<file path="config.mk">
export PLATFORM = ihp-sg13g2
export DESIGN_NAME = tx_packetizer
export DESIGN_NICKNAME = d
export VERILOG_FILES = /design/src/rtl/tx_packetizer_pkg.sv /design/src/rtl/tx_packetizer.sv
export SDC_FILE = /design/constraint.sdc
export NUM_CORES = 1
export LEC_CHECK = 0
export BUFFER_PORTS_ARGS = -buffer_cell sg13g2_buf_2
export CORE_MARGIN = 20
export CORE_UTILIZATION = 26
export CTS_CLUSTER_SIZE = 7
export DETAILED_ROUTE_END_ITERATION = 10
export GPL_ROUTABILITY_DRIVEN = 0
export PLACE_DENSITY = 0.53
export SLEW_MARGIN = 0
export SYNTH_ARGS = -nofsm -noshare
export SYNTH_HDL_FRONTEND = slang
export SYNTH_SLANG_ARGS = --single-unit
</file>
<file path="constraint.sdc">
create_clock -name clk -period 1.73 [get_ports clk]
set_input_delay 0.2595 -clock clk [delete_from_list [all_inputs] [get_ports clk]]
set_output_delay 0.2595 -clock clk [all_outputs]
set_load 0.02 [all_outputs]
</file>
<file path="src/rtl/tx_packetizer_pkg.sv">
// Shared constants, state encoding and checksum helpers for the host-bound packet framer.
package tx_packetizer_pkg;

    localparam logic [7:0] pkt_sync          = 8'hA5;
    localparam logic [7:0] pkt_type_mcp      = 8'h01;
    localparam logic [7:0] pkt_type_ccd_line = 8'h02;
    localparam logic [7:0] pkt_type_ad_conf  = 8'h03;

    // Gray-coded along the normal path: IDLE→SYNC→TYPE→LEN_LO→LEN_HI→WAIT_WORD→PAYLOAD→CSUM.
    typedef enum logic [2:0] {
        ST_IDLE      = 3'b000,
        ST_SYNC      = 3'b001,
        ST_TYPE      = 3'b011,
        ST_LEN_LO    = 3'b010,
        ST_LEN_HI    = 3'b110,
        ST_WAIT_WORD = 3'b111,
        ST_PAYLOAD   = 3'b101,
        ST_CSUM      = 3'b100
    } tx_state_e;

    function automatic logic [7:0] csum_add(input logic [7:0] sum, input logic [7:0] data);
        return sum + data;
    endfunction

    function automatic logic is_emit_state(input tx_state_e state);
        logic emit;
        case (state)
            ST_SYNC, ST_TYPE, ST_LEN_LO, ST_LEN_HI, ST_PAYLOAD, ST_CSUM: emit = 1'b1;
            default:                                                     emit = 1'b0;
        endcase
        return emit;
    endfunction

endpackage

</file>
<file path="src/rtl/tx_packetizer.sv">
// Frames producer words into SYNC/TYPE/LEN/payload/CSUM packets and writes them byte-wise into tx_fifo.
module tx_packetizer
    import tx_packetizer_pkg::*;
#(
    parameter int unsigned WORD_BYTES = 2,
    parameter logic [7:0]  SYNC_BYTE  = pkt_sync
) (
    input  logic                    clk,
    input  logic                    rst_n,
    input  logic                    pkt_start,
    input  logic [7:0]              pkt_type,
    input  logic [15:0]             pkt_len,
    output logic                    busy,
    input  logic [8*WORD_BYTES-1:0] word_data,
    input  logic                    word_valid,
    output logic                    word_ready,
    output logic [7:0]              tx_fifo_wdata,
    output logic                    tx_fifo_winc,
    input  logic                    tx_fifo_wfull
);

    localparam int unsigned WORD_W    = 8 * WORD_BYTES;
    localparam logic [1:0]  LAST_BYTE = 2'(WORD_BYTES - 1);

    tx_state_e         state_r;
    logic [7:0]        type_r;
    logic [7:0]        csum_r;
    logic [7:0]        wdata_r;
    logic [15:0]       word_cnt_r;
    logic [WORD_W-1:0] shreg_r;
    logic [1:0]        byte_cnt_r;
    logic              busy_r;
    logic              word_ready_r;

    logic              winc_s;
    logic [7:0]        csum_next_s;
    logic [WORD_W-1:0] shreg_next_s;
    logic [15:0]       word_cnt_dec_s;

    // Write strobe is gated by full in the same cycle so a byte is never pushed into a full fifo.
    always_comb begin
        winc_s = 1'b0;
        if (is_emit_state(state_r)) begin
            winc_s = ~tx_fifo_wfull;
        end else begin
            winc_s = 1'b0;
        end
    end

    // Next-value helpers shared by several state transitions.
    always_comb begin
        csum_next_s    = csum_add(csum_r, wdata_r);
        shreg_next_s   = shreg_r >> 8;
        word_cnt_dec_s = word_cnt_r - 16'd1;
    end

    // Packet sequencer: each emit state holds its byte in wdata_r until a cycle with winc_s.
    always_ff @(posedge clk or negedge rst_n) begin
        if (!rst_n) begin
            state_r      <= ST_IDLE;
            type_r       <= 8'h00;
            csum_r       <= 8'h00;
            wdata_r      <= 8'h00;
            word_cnt_r   <= 16'h0000;
            shreg_r      <= '0;
            byte_cnt_r   <= 2'd0;
            busy_r       <= 1'b0;
            word_ready_r <= 1'b0;
        end else begin
            case (state_r)
                ST_IDLE: begin
                    if (pkt_start) begin
                        type_r     <= pkt_type;
                        word_cnt_r <= pkt_len;
                        csum_r     <= 8'h00;
                        wdata_r    <= SYNC_BYTE;
                        busy_r     <= 1'b1;
                        state_r    <= ST_SYNC;
                    end
                end
                ST_SYNC: begin
                    if (winc_s) begin
                        wdata_r <= type_r;
                        state_r <= ST_TYPE;
                    end
                end
                ST_TYPE: begin
                    if (winc_s) begin
                        csum_r  <= csum_next_s;
                        wdata_r <= word_cnt_r[7:0];
                        state_r <= ST_LEN_LO;
                    end
                end
                ST_LEN_LO: begin
                    if (winc_s) begin
                        csum_r  <= csum_next_s;
                        wdata_r <= word_cnt_r[15:8];
                        state_r <= ST_LEN_HI;
                    end
                end
                ST_LEN_HI: begin
                    if (winc_s) begin
                        csum_r <= csum_next_s;
                        if (word_cnt_r != 16'h0000) begin
                            word_ready_r <= 1'b1;
                            state_r      <= ST_WAIT_WORD;
                        end else begin
                            wdata_r <= csum_next_s;
                            state_r <= ST_CSUM;
                        end
                    end
                end
                ST_WAIT_WORD: begin
                    if (word_valid) begin
                        shreg_r      <= word_data;
                        wdata_r      <= word_data[7:0];
                        byte_cnt_r   <= 2'd0;
                        word_ready_r <= 1'b0;
                        state_r      <= ST_PAYLOAD;
                    end
                end
                ST_PAYLOAD: begin
                    if (winc_s) begin
                        csum_r <= csum_next_s;
                        if (byte_cnt_r == LAST_BYTE) begin
                            word_cnt_r <= word_cnt_dec_s;
                            if (word_cnt_dec_s != 16'h0000) begin
                                word_ready_r <= 1'b1;
                                state_r      <= ST_WAIT_WORD;
                            end else begin
                                // Checksum must include the payload byte leaving this cycle.
                                wdata_r <= csum_next_s;
                                state_r <= ST_CSUM;
                            end
                        end else begin
                            byte_cnt_r <= byte_cnt_r + 2'd1;
                            shreg_r    <= shreg_next_s;
                            wdata_r    <= shreg_next_s[7:0];
                        end
                    end
                end
                ST_CSUM: begin
                    if (winc_s) begin
                        busy_r  <= 1'b0;
                        state_r <= ST_IDLE;
                    end
                end
                default: begin
                    busy_r       <= 1'b0;
                    word_ready_r <= 1'b0;
                    state_r      <= ST_IDLE;
                end
            endcase
        end
    end

    assign busy          = busy_r;
    assign word_ready    = word_ready_r;
    assign tx_fifo_wdata = wdata_r;
    assign tx_fifo_winc  = winc_s;

endmodule

</file>
==> results of run 1 <==
how the worst max path moves through the flow:
stage	slack (ns)	end	cells past startpoint
final	0.14	tx_fifo_wdata[4]	9
after global routing	0.01	tx_fifo_wdata[4]	9
after CTS	0.16	tx_fifo_wdata[4]	9
after global placement	0.20	tx_fifo_wdata[3]	9
after detailed placement	0.18	tx_fifo_wdata[4]	9
after floorplan	0.36	tx_fifo_wdata[0]	10
metrics by stage:
step / std cells / power [µW] / setup WS [ns] / utilization
after floorplan: 488 / 4920 / 0.357 / -
after global placement: 552 / 5630 / 0.205 / 0.287
after detailed placement: 552 / 5660 / 0.179 / 0.287
after CTS: 562 / 6390 / 0.164 / 0.295
after global routing: 562 / 6810 / 0.0108 / 0.295
final: 562 / 6370 / 0.136 / 0.295
area by class of cell:
cell class                 instances  area (µm²)
fill                            1765       18100
timing repair buffer             104         869
sequential                        55        2690
multi-input combinational        358        3610
inverter                          35         191
clock inverter                     1        5.44
clock buffer                       9         212
layout by cell type, fill, tap and decap left out, drive strengths merged, types with 16 or more instances in the layout:
cell    count
buf       113
o21ai      79
dfrbpq     55
nand2      40
inv        36
a21oi      32
nor2       31
nand3      31
a22oi      24
mux2       21
a21o       16
sequential cells by signal, summed over array words and instances, names as in the netlist, 2 cells and up:
signal         count
tx_fifo_wdata      8
type_r             8
byte_cnt_r         2
csum_r             8
shreg_r            8
state_r            3
word_cnt_r        16
worst register-to-register path, stage delays in order, from the launching register on:
cell and delay, ns:
dfrbpq_1 0.22, nor4_2 0.24, and4_1 0.23, a21oi_2 0.08, o21ai_1 0.16, nand3_1 0.11, buf_4 0.12, buf_1 0.14
o21ai_1 0.12, o21ai_1 0.05
per-layer routing:
metal | vias to the layer above | GRT usage | part of all wire
Metal1 | 1909 | - | -
Metal5 | - | 0 | 0
Metal4 | 0 | 0 | 0.024
Metal2 | 1697 | 0.129 | 0.51
Metal3 | 83 | 0.0898 | 0.47
power by group through the flow:
stage	Combinational (µW)	Sequential (µW)	Clock [µW]
2_1_floorplan	2120	2800	0
3_3_place_gp	2700	2930	0
3_5_place_dp	2710	2950	0
4_1_cts	2730	2930	724
5_1_grt	3060	2990	767
6_report	2740	2920	711
kinds of logic (layout without fill, tap and decap cells):
kind of cell    after synthesis  after routing  synth area share
simple gates                173            173             0.229
flops                        55             55             0.394
compound gates              156            156             0.226
xor+xnor                      8              8            0.0170
buf+inv                      75            149            0.0775
mux                          21             21            0.0557
==> out/qor.txt, run 1 <==
Status: finished, final reports clean
Count of buffers from port buffering: 55
Count of warnings emitted by yosys: 1
Row Count: 42
Final antenna-violating net count: 0
Fin area: 0.00759 mm²
Number of buffers between clock root and the deepest sink: 2
CTS buffer count: 9
Number of global-route vias before repair: 3922
Worst Hold Margin: 0.245 ns
Most area-consuming cells after synthesis: dfrbpq_1 39%, o21ai_1 10%, mux2_1 5.6%, nand2_1 4.2%, a21oi_1 4.1%
Iteration-0 DRC count of the detailed router: 125
Share of total power consumed by net switching: 0.373
Clock transition at the register clock pins on the worst setup and hold paths after CTS: 0.03 ns
Total negative slack: 0 ns
Data required time at the worst endpoint: 1.79 ns
Pwr/cell area: 840 mW/mm²
Number of slew-limit violations in the final report: 0
Antenna diode count: 0
Worst Reg-to-Reg Cells: 9
Flop2flop setup slack: 0.14 ns
Switching power: 2370 µW
Share of Yosys cell area claimed by the top area cell type: 0.394
Largest fanout on the critical path: 8
Layout Area Growth over Synthesis: 10.9%
Portion of total power attributed to combinational logic: 0.430
Layout Skew: 0.00450 ns
Number of setup buffers added after CTS: 0
Final clock period utilization by the worst path: 0.921
Syn_nets: 533
Metal2 Wirelength: 8.24 mm
Clock tree from TritonCTS: done
Area enclosed by the die boundary: 0.0409 mm²
Average wire length per cell after detail routing: 29.0 µm
Max stage delay on crit path: 0.24 ns
Max-fanout violation count: 0
Largest net degree at the start of global routing: 9
Kind of start point of the critical path: flop
Largest area contributor in the netlist: dfrbpq_1
Slew at the pin with the worst max-slew slack: 0.371 ns
Min-Delay Path Depth: 3
Number of nets in the finished design: 608
Setup violators final: 0
Flip-flop and latch count after synthesis: 55
Minimum period implied by the final worst setup slack: 1.59 ns
Count of instances resized after the clock tree is built: 0
Clock Latency Late Sink: 0.18 ns
Critical path start-end classification: reg2reg
HPWL reported at the end of detailed placement: 13.3 mm
Worst path arrival time: 1.65 ns
Start point of the worst min-delay path: word_data[15]
Residual overflow from global routing: 0
Vias per inst: 6.56
Average cell area after synthesis: 14.0 µm²
Largest voltage drop on the vdd net: 10.9 mV
Metal4 Wirelength: 385 µm
Total global-route track usage: 0.0537
Maxcap violations: 0
Register share of total power: 0.459
Category of cells accounting for the largest share of critical-path delay: simple AND/OR/NAND/NOR gates
Vias after detailed routing: 3689
Clock sink total: 55
Placeable core area: 0.0257 mm²
Path type of the worst min-delay path: in2reg
Post-synthesis instance area: 0.00684 mm²
Initial core utilization: 0.266
Slew margin rel.: 0.852
Y dimension of the die: 202 µm
Top-count cell post-synth: o21ai_1
Primary FF master, synth: dfrbpq_1
Unrepaired setup endpoints after global routing: no
Cell chosen for the clock root: buf_8
Endpoint kind of the worst setup timing path: flop
Total detailed-routing wirelength: 16.3 mm
Global-route wire length before repair: 25.5 mm
Fraction of layout cells with a size suffix above 1: 0.132
Worst reg2reg startpoint: word_cnt_r[0]
Share of synthesized area occupied by flip-flops and latches: 0.394
Clock network fraction of total power: 0.112
Leakage power: 1.16 µW
Initial antenna violation count: 0
Commonest cells post-synth: 79 x o21ai_1, 55 x dfrbpq_1, 40 x nand2_1
Chip width: 202 µm
Hold Violations, Final: 0
Buf/Inv on CP: 2
Hold bufs inserted after CTS: 0
Cells traversed along the worst timing path: nor4_2, and4_1, a21oi_2, o21ai_1, nand3_1, buf_4, buf_1, o21ai_1, o21ai_1
Routed Metal3 length: 7.69 mm
Cell variety after synth: 32
Well-tap cell count: 0
Cell Area, Placed: 0.00737 mm²
Max Clk Rate: 627 MHz
CP max-delay cell: nor4_2
Number of remaining DRC errors: 0
Depth of the CTS H-tree: 3
Most numerous cell on the critical path: o21ai_1
Int Pwr: 4000 µW
Endpoint of the most critical register-to-register path: tx_fifo_wdata[4]
Cells after Synth: 488
Detailed-routing iteration count for the pre-antenna-repair pass: 4
Hold EP: shreg_r[15]
Critical Path Source: word_cnt_r[0]
Count of boundary I/O pins: 56
No activity file was read; power rests on OpenSTA's default activity.
==> run 2: changes to the inputs <==
--- a/config.mk
+++ b/config.mk
@@ -5,13 +5,14 @@
 export SDC_FILE = /design/constraint.sdc
 export NUM_CORES = 1
 export LEC_CHECK = 0
+export ABC_AREA = 1
 export BUFFER_PORTS_ARGS = -buffer_cell sg13g2_buf_2
 export CORE_MARGIN = 20
 export CORE_UTILIZATION = 26
 export CTS_CLUSTER_SIZE = 7
 export DETAILED_ROUTE_END_ITERATION = 10
 export GPL_ROUTABILITY_DRIVEN = 0
-export PLACE_DENSITY = 0.53
+export PLACE_DENSITY = 0.54
 export SLEW_MARGIN = 0
 export SYNTH_ARGS = -nofsm -noshare
 export SYNTH_HDL_FRONTEND = slang
==> out/qor.txt, run 2 <==
Most frequent standard cell in the layout excluding fill and tap cells: nand2_1
Slew margin rel.: 0.837
Share of Yosys cell area claimed by the top area cell type: 0.465
Largest voltage drop on the vdd net: 18.1 mV
Hold bufs inserted after CTS: 0
Cells traversed along the worst timing path: nor2_2, nand3_1, buf_1, buf_1, buf_1, buf_1, xnor2_1, nor3_1, nand2_1, nor2_2, a21oi_2, nor2_2, buf_8, nor2_2, a21oi_2
CP max-delay cell: dfrbpq_2
Largest reg by FF count: word_cnt_r
Final clock period utilization by the worst path: 1.03
Post-synthesis instance area: 0.00580 mm²
Metal2 Usage GRT: 0.126
Number of global-route vias before repair: 3175
Start point of the worst min-delay path: word_data[8]
Worst Reg-to-Reg Cells: 15
Minimum period implied by the final worst setup slack: 1.78 ns
Count of warnings emitted by yosys: 1
Utilization of the core after routing: 0.325
Flip-flop count of the largest register after layout: 16
Simple-gate share of the synthesized area: 0.225
Area share of xor/xnor cells in the synthesized design: 0.0425
Buf/Inv on CP: 5
Multiplexer share of the synthesized area: 0.0250
Top library cells by usage in the layout, fill and taps aside: 69 x nand2_1, 59 x buf_2, 54 x inv_1
Status: finished with violations
Row Count: 38
Antenna diode count: 0
Layout Area Growth over Synthesis: 19.8%
Routed Metal3 length: 6.64 mm
Clock sink total: 55
GR Layer Usage Metal3: 0.0902
Placeable core area: 0.0214 mm²
Busiest metal layer after global routing: Metal2
Fraction of layout cells with a size suffix above 1: 0.190
Clock transition at the register clock pins on the worst setup and hold paths after CTS: 0.03 ns
Max stage delay on crit path: 0.19 ns
Switching power: 2170 µW
Clock Latency Late Sink: 0.18 ns
Max Clk Rate: 562 MHz
Initial core utilization: 0.271
Number of slew-limit violations in the final report: 0
Register share of total power: 0.473
Chip width: 189 µm
Data required time at the worst endpoint: 1.78 ns
Count of boundary I/O pins: 56
Y dimension of the die: 189 µm
Slew at the pin with the worst max-slew slack: 0.408 ns
Top-count cell post-synth: nand2_1
Flop2flop setup slack: -0.05 ns
Share of synthesized area occupied by flip-flops and latches: 0.465
Commonest cells post-synth: 70 x nand2_1, 55 x dfrbpq_1, 53 x inv_1
Setup violators final: 8
Max-fanout violation count: 0
Primary FF master, synth: dfrbpq_1
Grt Metal4 use: 0
Unrepaired setup endpoints after global routing: yes
Min-Delay Path Depth: 3
Number of remaining DRC errors: 0
Global-route wire length before repair: 21.4 mm
Int Pwr: 4060 µW
Initial antenna violation count: 0
Clock network fraction of total power: 0.112
Area enclosed by the die boundary: 0.0359 mm²
Layout Skew: 0.00515 ns
Place WS: -0.0240 ns
Largest fanout on the critical path: 6
Vias per inst: 6.02
Hold EP: shreg_r[8]
Number of buffers between clock root and the deepest sink: 2
Maxcap violations: 0
Metal4 Wirelength: 157 µm
Iteration-0 DRC count of the detailed router: 125
Category of cells accounting for the largest share of critical-path delay: simple AND/OR/NAND/NOR gates
Portion of total power attributed to combinational logic: 0.416
Clock tree from TritonCTS: done
Depth of the CTS H-tree: 3
Metal2 Wirelength: 7.47 mm
Average wire length per cell after detail routing: 27.7 µm
Pwr/cell area: 897 mW/mm²
Count of buffers from port buffering: 55
Post-synthesis compound-gate area fraction: 0.174
Largest net degree at the start of global routing: 9
Share of total power consumed by net switching: 0.349
Residual overflow from global routing: 0
Final antenna-violating net count: 0
Endpoint of the most critical register-to-register path: tx_fifo_wdata[2]
Flip-flop and latch count after synthesis: 55
Cells after Synth: 404
CTS buffer count: 9
Largest area contributor in the netlist: dfrbpq_1
Cell variety after synth: 29
Worst reg2reg startpoint: word_cnt_r[1]
Number of nets in the finished design: 561
Violated checks: setup timing
Critical path start-end classification: reg2reg
Worst path arrival time: 1.83 ns
Hold Violations, Final: 0
Syn_nets: 449
Average cell area after synthesis: 14.4 µm²
Kind of start point of the critical path: flop
Count of filler cells inserted in the layout: 1458
Cell chosen for the clock root: buf_8
Endpoint kind of the worst setup timing path: flop
Vias after detailed routing: 3098
Most area-consuming cells after synthesis: dfrbpq_1 46%, nand2_1 8.8%, o21ai_1 7.4%, inv_1 5.0%, a21oi_1 4.1%
Post-route setup slack: -0.0501 ns
Total detailed-routing wirelength: 14.3 mm
Critical Path Source: word_cnt_r[1]
Path type of the worst min-delay path: in2reg
Main combinational cell family by area after synthesis: simple AND/OR/NAND/NOR gates
Leakage power: 0.926 µW
Well-tap cell count: 0
Detailed-routing iteration count for the pre-antenna-repair pass: 4
HPWL reported at the end of detailed placement: 11.7 mm
Total global-route track usage: 0.0531
run 2: how the worst max path moves through the flow:
stage,slack [ns],end,cells after the start
after detailed placement,-0.02,tx_fifo_wdata[1],12
after CTS,0.008,tx_fifo_wdata[7],16
final,-0.05,tx_fifo_wdata[2],15
after floorplan,0.07,tx_fifo_wdata[6],12
after global placement,0.07,tx_fifo_wdata[6],12
after global routing,-0.18,tx_fifo_wdata[2],13
run 2: cell type report:
class                   count  area (µm²)  area share
repair buffers            114         983       0.141
clock buffers               9         212      0.0305
flip-flops and latches     55        2700       0.388
clock inverters             1        5.44    0.000783
inverters                  53         288      0.0415
multi-input cells         283        2760       0.397
run 2: tightest hold or removal path: cells and delay by family:
kind / cells / cell delay [ns]
buffers and inverters: 1 / 0.06
and+or+nand+nor: 1 / 0.04
AOI/OAI and AO/OA: 1 / 0.04
run 2: layer usage:
metal   up-vias  share of wire
Metal1     1638              -
Metal3       32           0.47
Metal5        -        0.00014
Metal4        2          0.011
Metal2     1426           0.52
run 2: repair_timing:
item | in CTS | in global routing
setup buffers | 1 | 9
endpoints found under the setup margin | 7 | 12
gates resized for setup | 1 | 21
cloned | 0 | 0
pin swaps | 1 | 8
run 2: metrics by stage:
stage / hold slack, ns / power, µW / cells / TNS, ns / cell area (µm²)
final: 0.250 / 6230 / 515 / -0.320 / 6950
after CTS: 0.244 / 6070 / 506 / 0 / 6780
after global routing: 0.232 / 6670 / 515 / -1.69 / 6950
after detailed placement: 0.286 / 5350 / 495 / -0.0739 / 6550
after floorplan: 0.265 / 4560 / 404 / 0 / 5800
after global placement: 0.279 / 5320 / 494 / 0 / 6540
run 2: kinds of logic (layout without fill, tap and decap cells):
| kind of cell | Yosys count | count (layout) |
|---|---|---|
| and+or+nand+nor | 156 | 156 |
| AOI/OAI and AO/OA | 102 | 102 |
| buffers and inverters | 66 | 177 |
| DFF | 55 | 55 |
| xor gates and xnor gates | 17 | 17 |
| muxes | 8 | 8 |
run 2: power by group through the flow:
stage | logic (µW) | registers [µW] | clock network [µW]
floorplan | 1680 | 2890 | 0
global placement | 2380 | 2940 | 0
detailed placement | 2390 | 2960 | 0
CTS | 2410 | 2940 | 711
global route | 2890 | 3010 | 762
finish | 2590 | 2950 | 696
==> run 3: changes to the inputs <==
--- a/config.mk
+++ b/config.mk
@@ -5,14 +5,14 @@
 export SDC_FILE = /design/constraint.sdc
 export NUM_CORES = 1
 export LEC_CHECK = 0
-export ABC_AREA = 1
+export ABC_AREA = 0
 export BUFFER_PORTS_ARGS = -buffer_cell sg13g2_buf_2
 export CORE_MARGIN = 20
 export CORE_UTILIZATION = 26
 export CTS_CLUSTER_SIZE = 7
 export DETAILED_ROUTE_END_ITERATION = 10
 export GPL_ROUTABILITY_DRIVEN = 0
-export PLACE_DENSITY = 0.54
+export PLACE_DENSITY = 0.45
 export SLEW_MARGIN = 0
 export SYNTH_ARGS = -nofsm -noshare
 export SYNTH_HDL_FRONTEND = slang
==> out/qor.txt, run 3 (synthesis results as in run 1) <==
Category of cells accounting for the largest share of critical-path delay: simple AND/OR/NAND/NOR gates
Worst path arrival time: 1.65 ns
Vias after detailed routing: 3726
Well-tap cell count: 0
Hold bufs inserted after CTS: 0
CTS buffer count: 9
Minimum period implied by the final worst setup slack: 1.61 ns
Fraction of layout cells with a size suffix above 1: 0.129
Global-route wire length before repair: 25.8 mm
Pwr/cell area: 839 mW/mm²
Residual overflow from global routing: 0
Clock tree from TritonCTS: done
Area enclosed by the die boundary: 0.0409 mm²
Final clock period utilization by the worst path: 0.928
Initial antenna violation count: 0
Slew at the pin with the worst max-slew slack: 0.423 ns
Y dimension of the die: 202 µm
Count of instances resized after the clock tree is built: 0
HPWL reported at the end of detailed placement: 13.7 mm
Unrepaired setup endpoints after global routing: no
Iteration-0 DRC count of the detailed router: 166
Depth of the CTS H-tree: 3
Number of buffers between clock root and the deepest sink: 2
Clock sink total: 55
Flip-flop count of the largest register after layout: 16
Max Clk Rate: 623 MHz
Path type of the worst min-delay path: in2reg
Endpoint kind of the worst setup timing path: flop
Number of global-route vias before repair: 3859
Initial core utilization: 0.266
Largest fanout on the critical path: 6
Row Count: 42
Data required time at the worst endpoint: 1.78 ns
Top library cells by usage in the layout, fill and taps aside: 79 x o21ai_1, 58 x buf_2, 55 x dfrbpq_1
Number of remaining DRC errors: 0
Largest net degree at the start of global routing: 9
Layout Area Growth over Synthesis: 11.7%
Clock Latency Late Sink: 0.18 ns
Slew margin rel.: 0.831
Average wire length per cell after detail routing: 29.7 µm
Vias per inst: 6.56
Total negative slack: 0 ns
CP max-delay cell: and4_1
Cells traversed along the worst timing path: nor4_2, and4_1, buf_1, nor2b_1, nor2b_1, and2_1, a22oi_1, o21ai_1
Place WS: 0.127 ns
Clock transition at the register clock pins on the worst setup and hold paths after CTS: 0.04 ns
Max stage delay on crit path: 0.24 ns
Most frequent standard cell in the layout excluding fill and tap cells: o21ai_1
Status: finished, final reports clean
Chip width: 202 µm
Post-route setup slack: 0.125 ns
Fin area: 0.00764 mm²
Total detailed-routing wirelength: 16.9 mm
Count of buffers from port buffering: 55
Antenna diode count: 0
Maxcap violations: 0
Setup violators final: 0
Max-fanout violation count: 0
Largest reg by FF count: word_cnt_r
Largest voltage drop on the vdd net: 6.15 mV
Number of nets in the finished design: 614
Most numerous cell on the critical path: nor2b_1
Hold Violations, Final: 0
Final antenna-violating net count: 0
Layout Skew: 0.00576 ns
Critical path start-end classification: reg2reg
Count of boundary I/O pins: 56
Total global-route track usage: 0.0551
Number of slew-limit violations in the final report: 0
Cell chosen for the clock root: buf_8
Detailed-routing iteration count for the pre-antenna-repair pass: 4
Kind of start point of the critical path: flop
Placeable core area: 0.0257 mm²
Cell Area, Placed: 0.00741 mm²
Leakage power: 1.16 µW
Buf/Inv on CP: 1
[run 3: cell count changes in the layout (fill, tap and decap cells not counted), sizes merged, moves of 13 or more]
| cell | previous run | this run |
|---|---|---|
| a21o | 3 | 16 |
| inv | 54 | 36 |
| mux2 | 8 | 21 |
| nand2 | 76 | 40 |
| o21ai | 47 | 79 |
[run 3: worst reg2reg max path, stage delays in order (launching register included)]
cell      delay, ns
dfrbpq_1       0.23
nor4_2         0.23
and4_1         0.24
buf_1          0.12
nor2b_1        0.17
nor2b_1        0.20
and2_1         0.13
a22oi_1        0.06
o21ai_1        0.09
[run 3: power by group]
group          switching, µW  internal [µW]
logic                   1690           1100
registers                387           2530
clock network            317            385
[run 3: stage by stage]
stage	power [µW]	cells	utilization	hold WS, ns
2_1_floorplan	4920	488	-	0.263
3_3_place_gp	5690	557	0.289	0.280
3_5_place_dp	5710	557	0.289	0.280
4_1_cts	6440	567	0.297	0.240
5_1_grt	6860	568	0.297	0.238
6_report	6410	568	0.297	0.252
[run 3: final cells by class]
class | instances | area, µm²
fillers | 1761 | 18000
multi-input cells | 358 | 3610
flip-flops and latches | 55 | 2690
repair buffers | 110 | 920
clock buffers | 9 | 212
inverters | 35 | 191
clock inverters | 1 | 5.44
[run 3: path summary, 6_finish.rpt]
path / end / slack (ns) / cells past startpoint / start
setup / recovery: word_cnt_r[15] / 0.12 / 8 / word_cnt_r[0]
hold / removal: shreg_r[9] / 0.25 / 3 / word_data[9]
setup reg to reg: word_cnt_r[15] / 0.12 / 8 / word_cnt_r[0]
hold reg to reg: byte_cnt_r[1] / 0.29 / 1 / byte_cnt_r[1]
max in group asynchronous: csum_r[4] / 0.93 / 3 / rst_n
min in group asynchronous: word_ready / 0.34 / 1 / rst_n
[run 3: metal layers]
layer | wire [µm] | track usage | vias up
Metal1 | - | - | 1916
Metal2 | 8660 | 0.129 | 1755
Metal3 | 7990 | 0.0948 | 51
Metal4 | 212 | 0 | 4
Metal5 | 7 | 0 | -
[run 3: timing repair]
item | 4_1_cts | 5_1_grt
endpoints found under the hold margin | 0 | 0
setup buffers | 0 | 1
setup endpoints to repair | 0 | 4
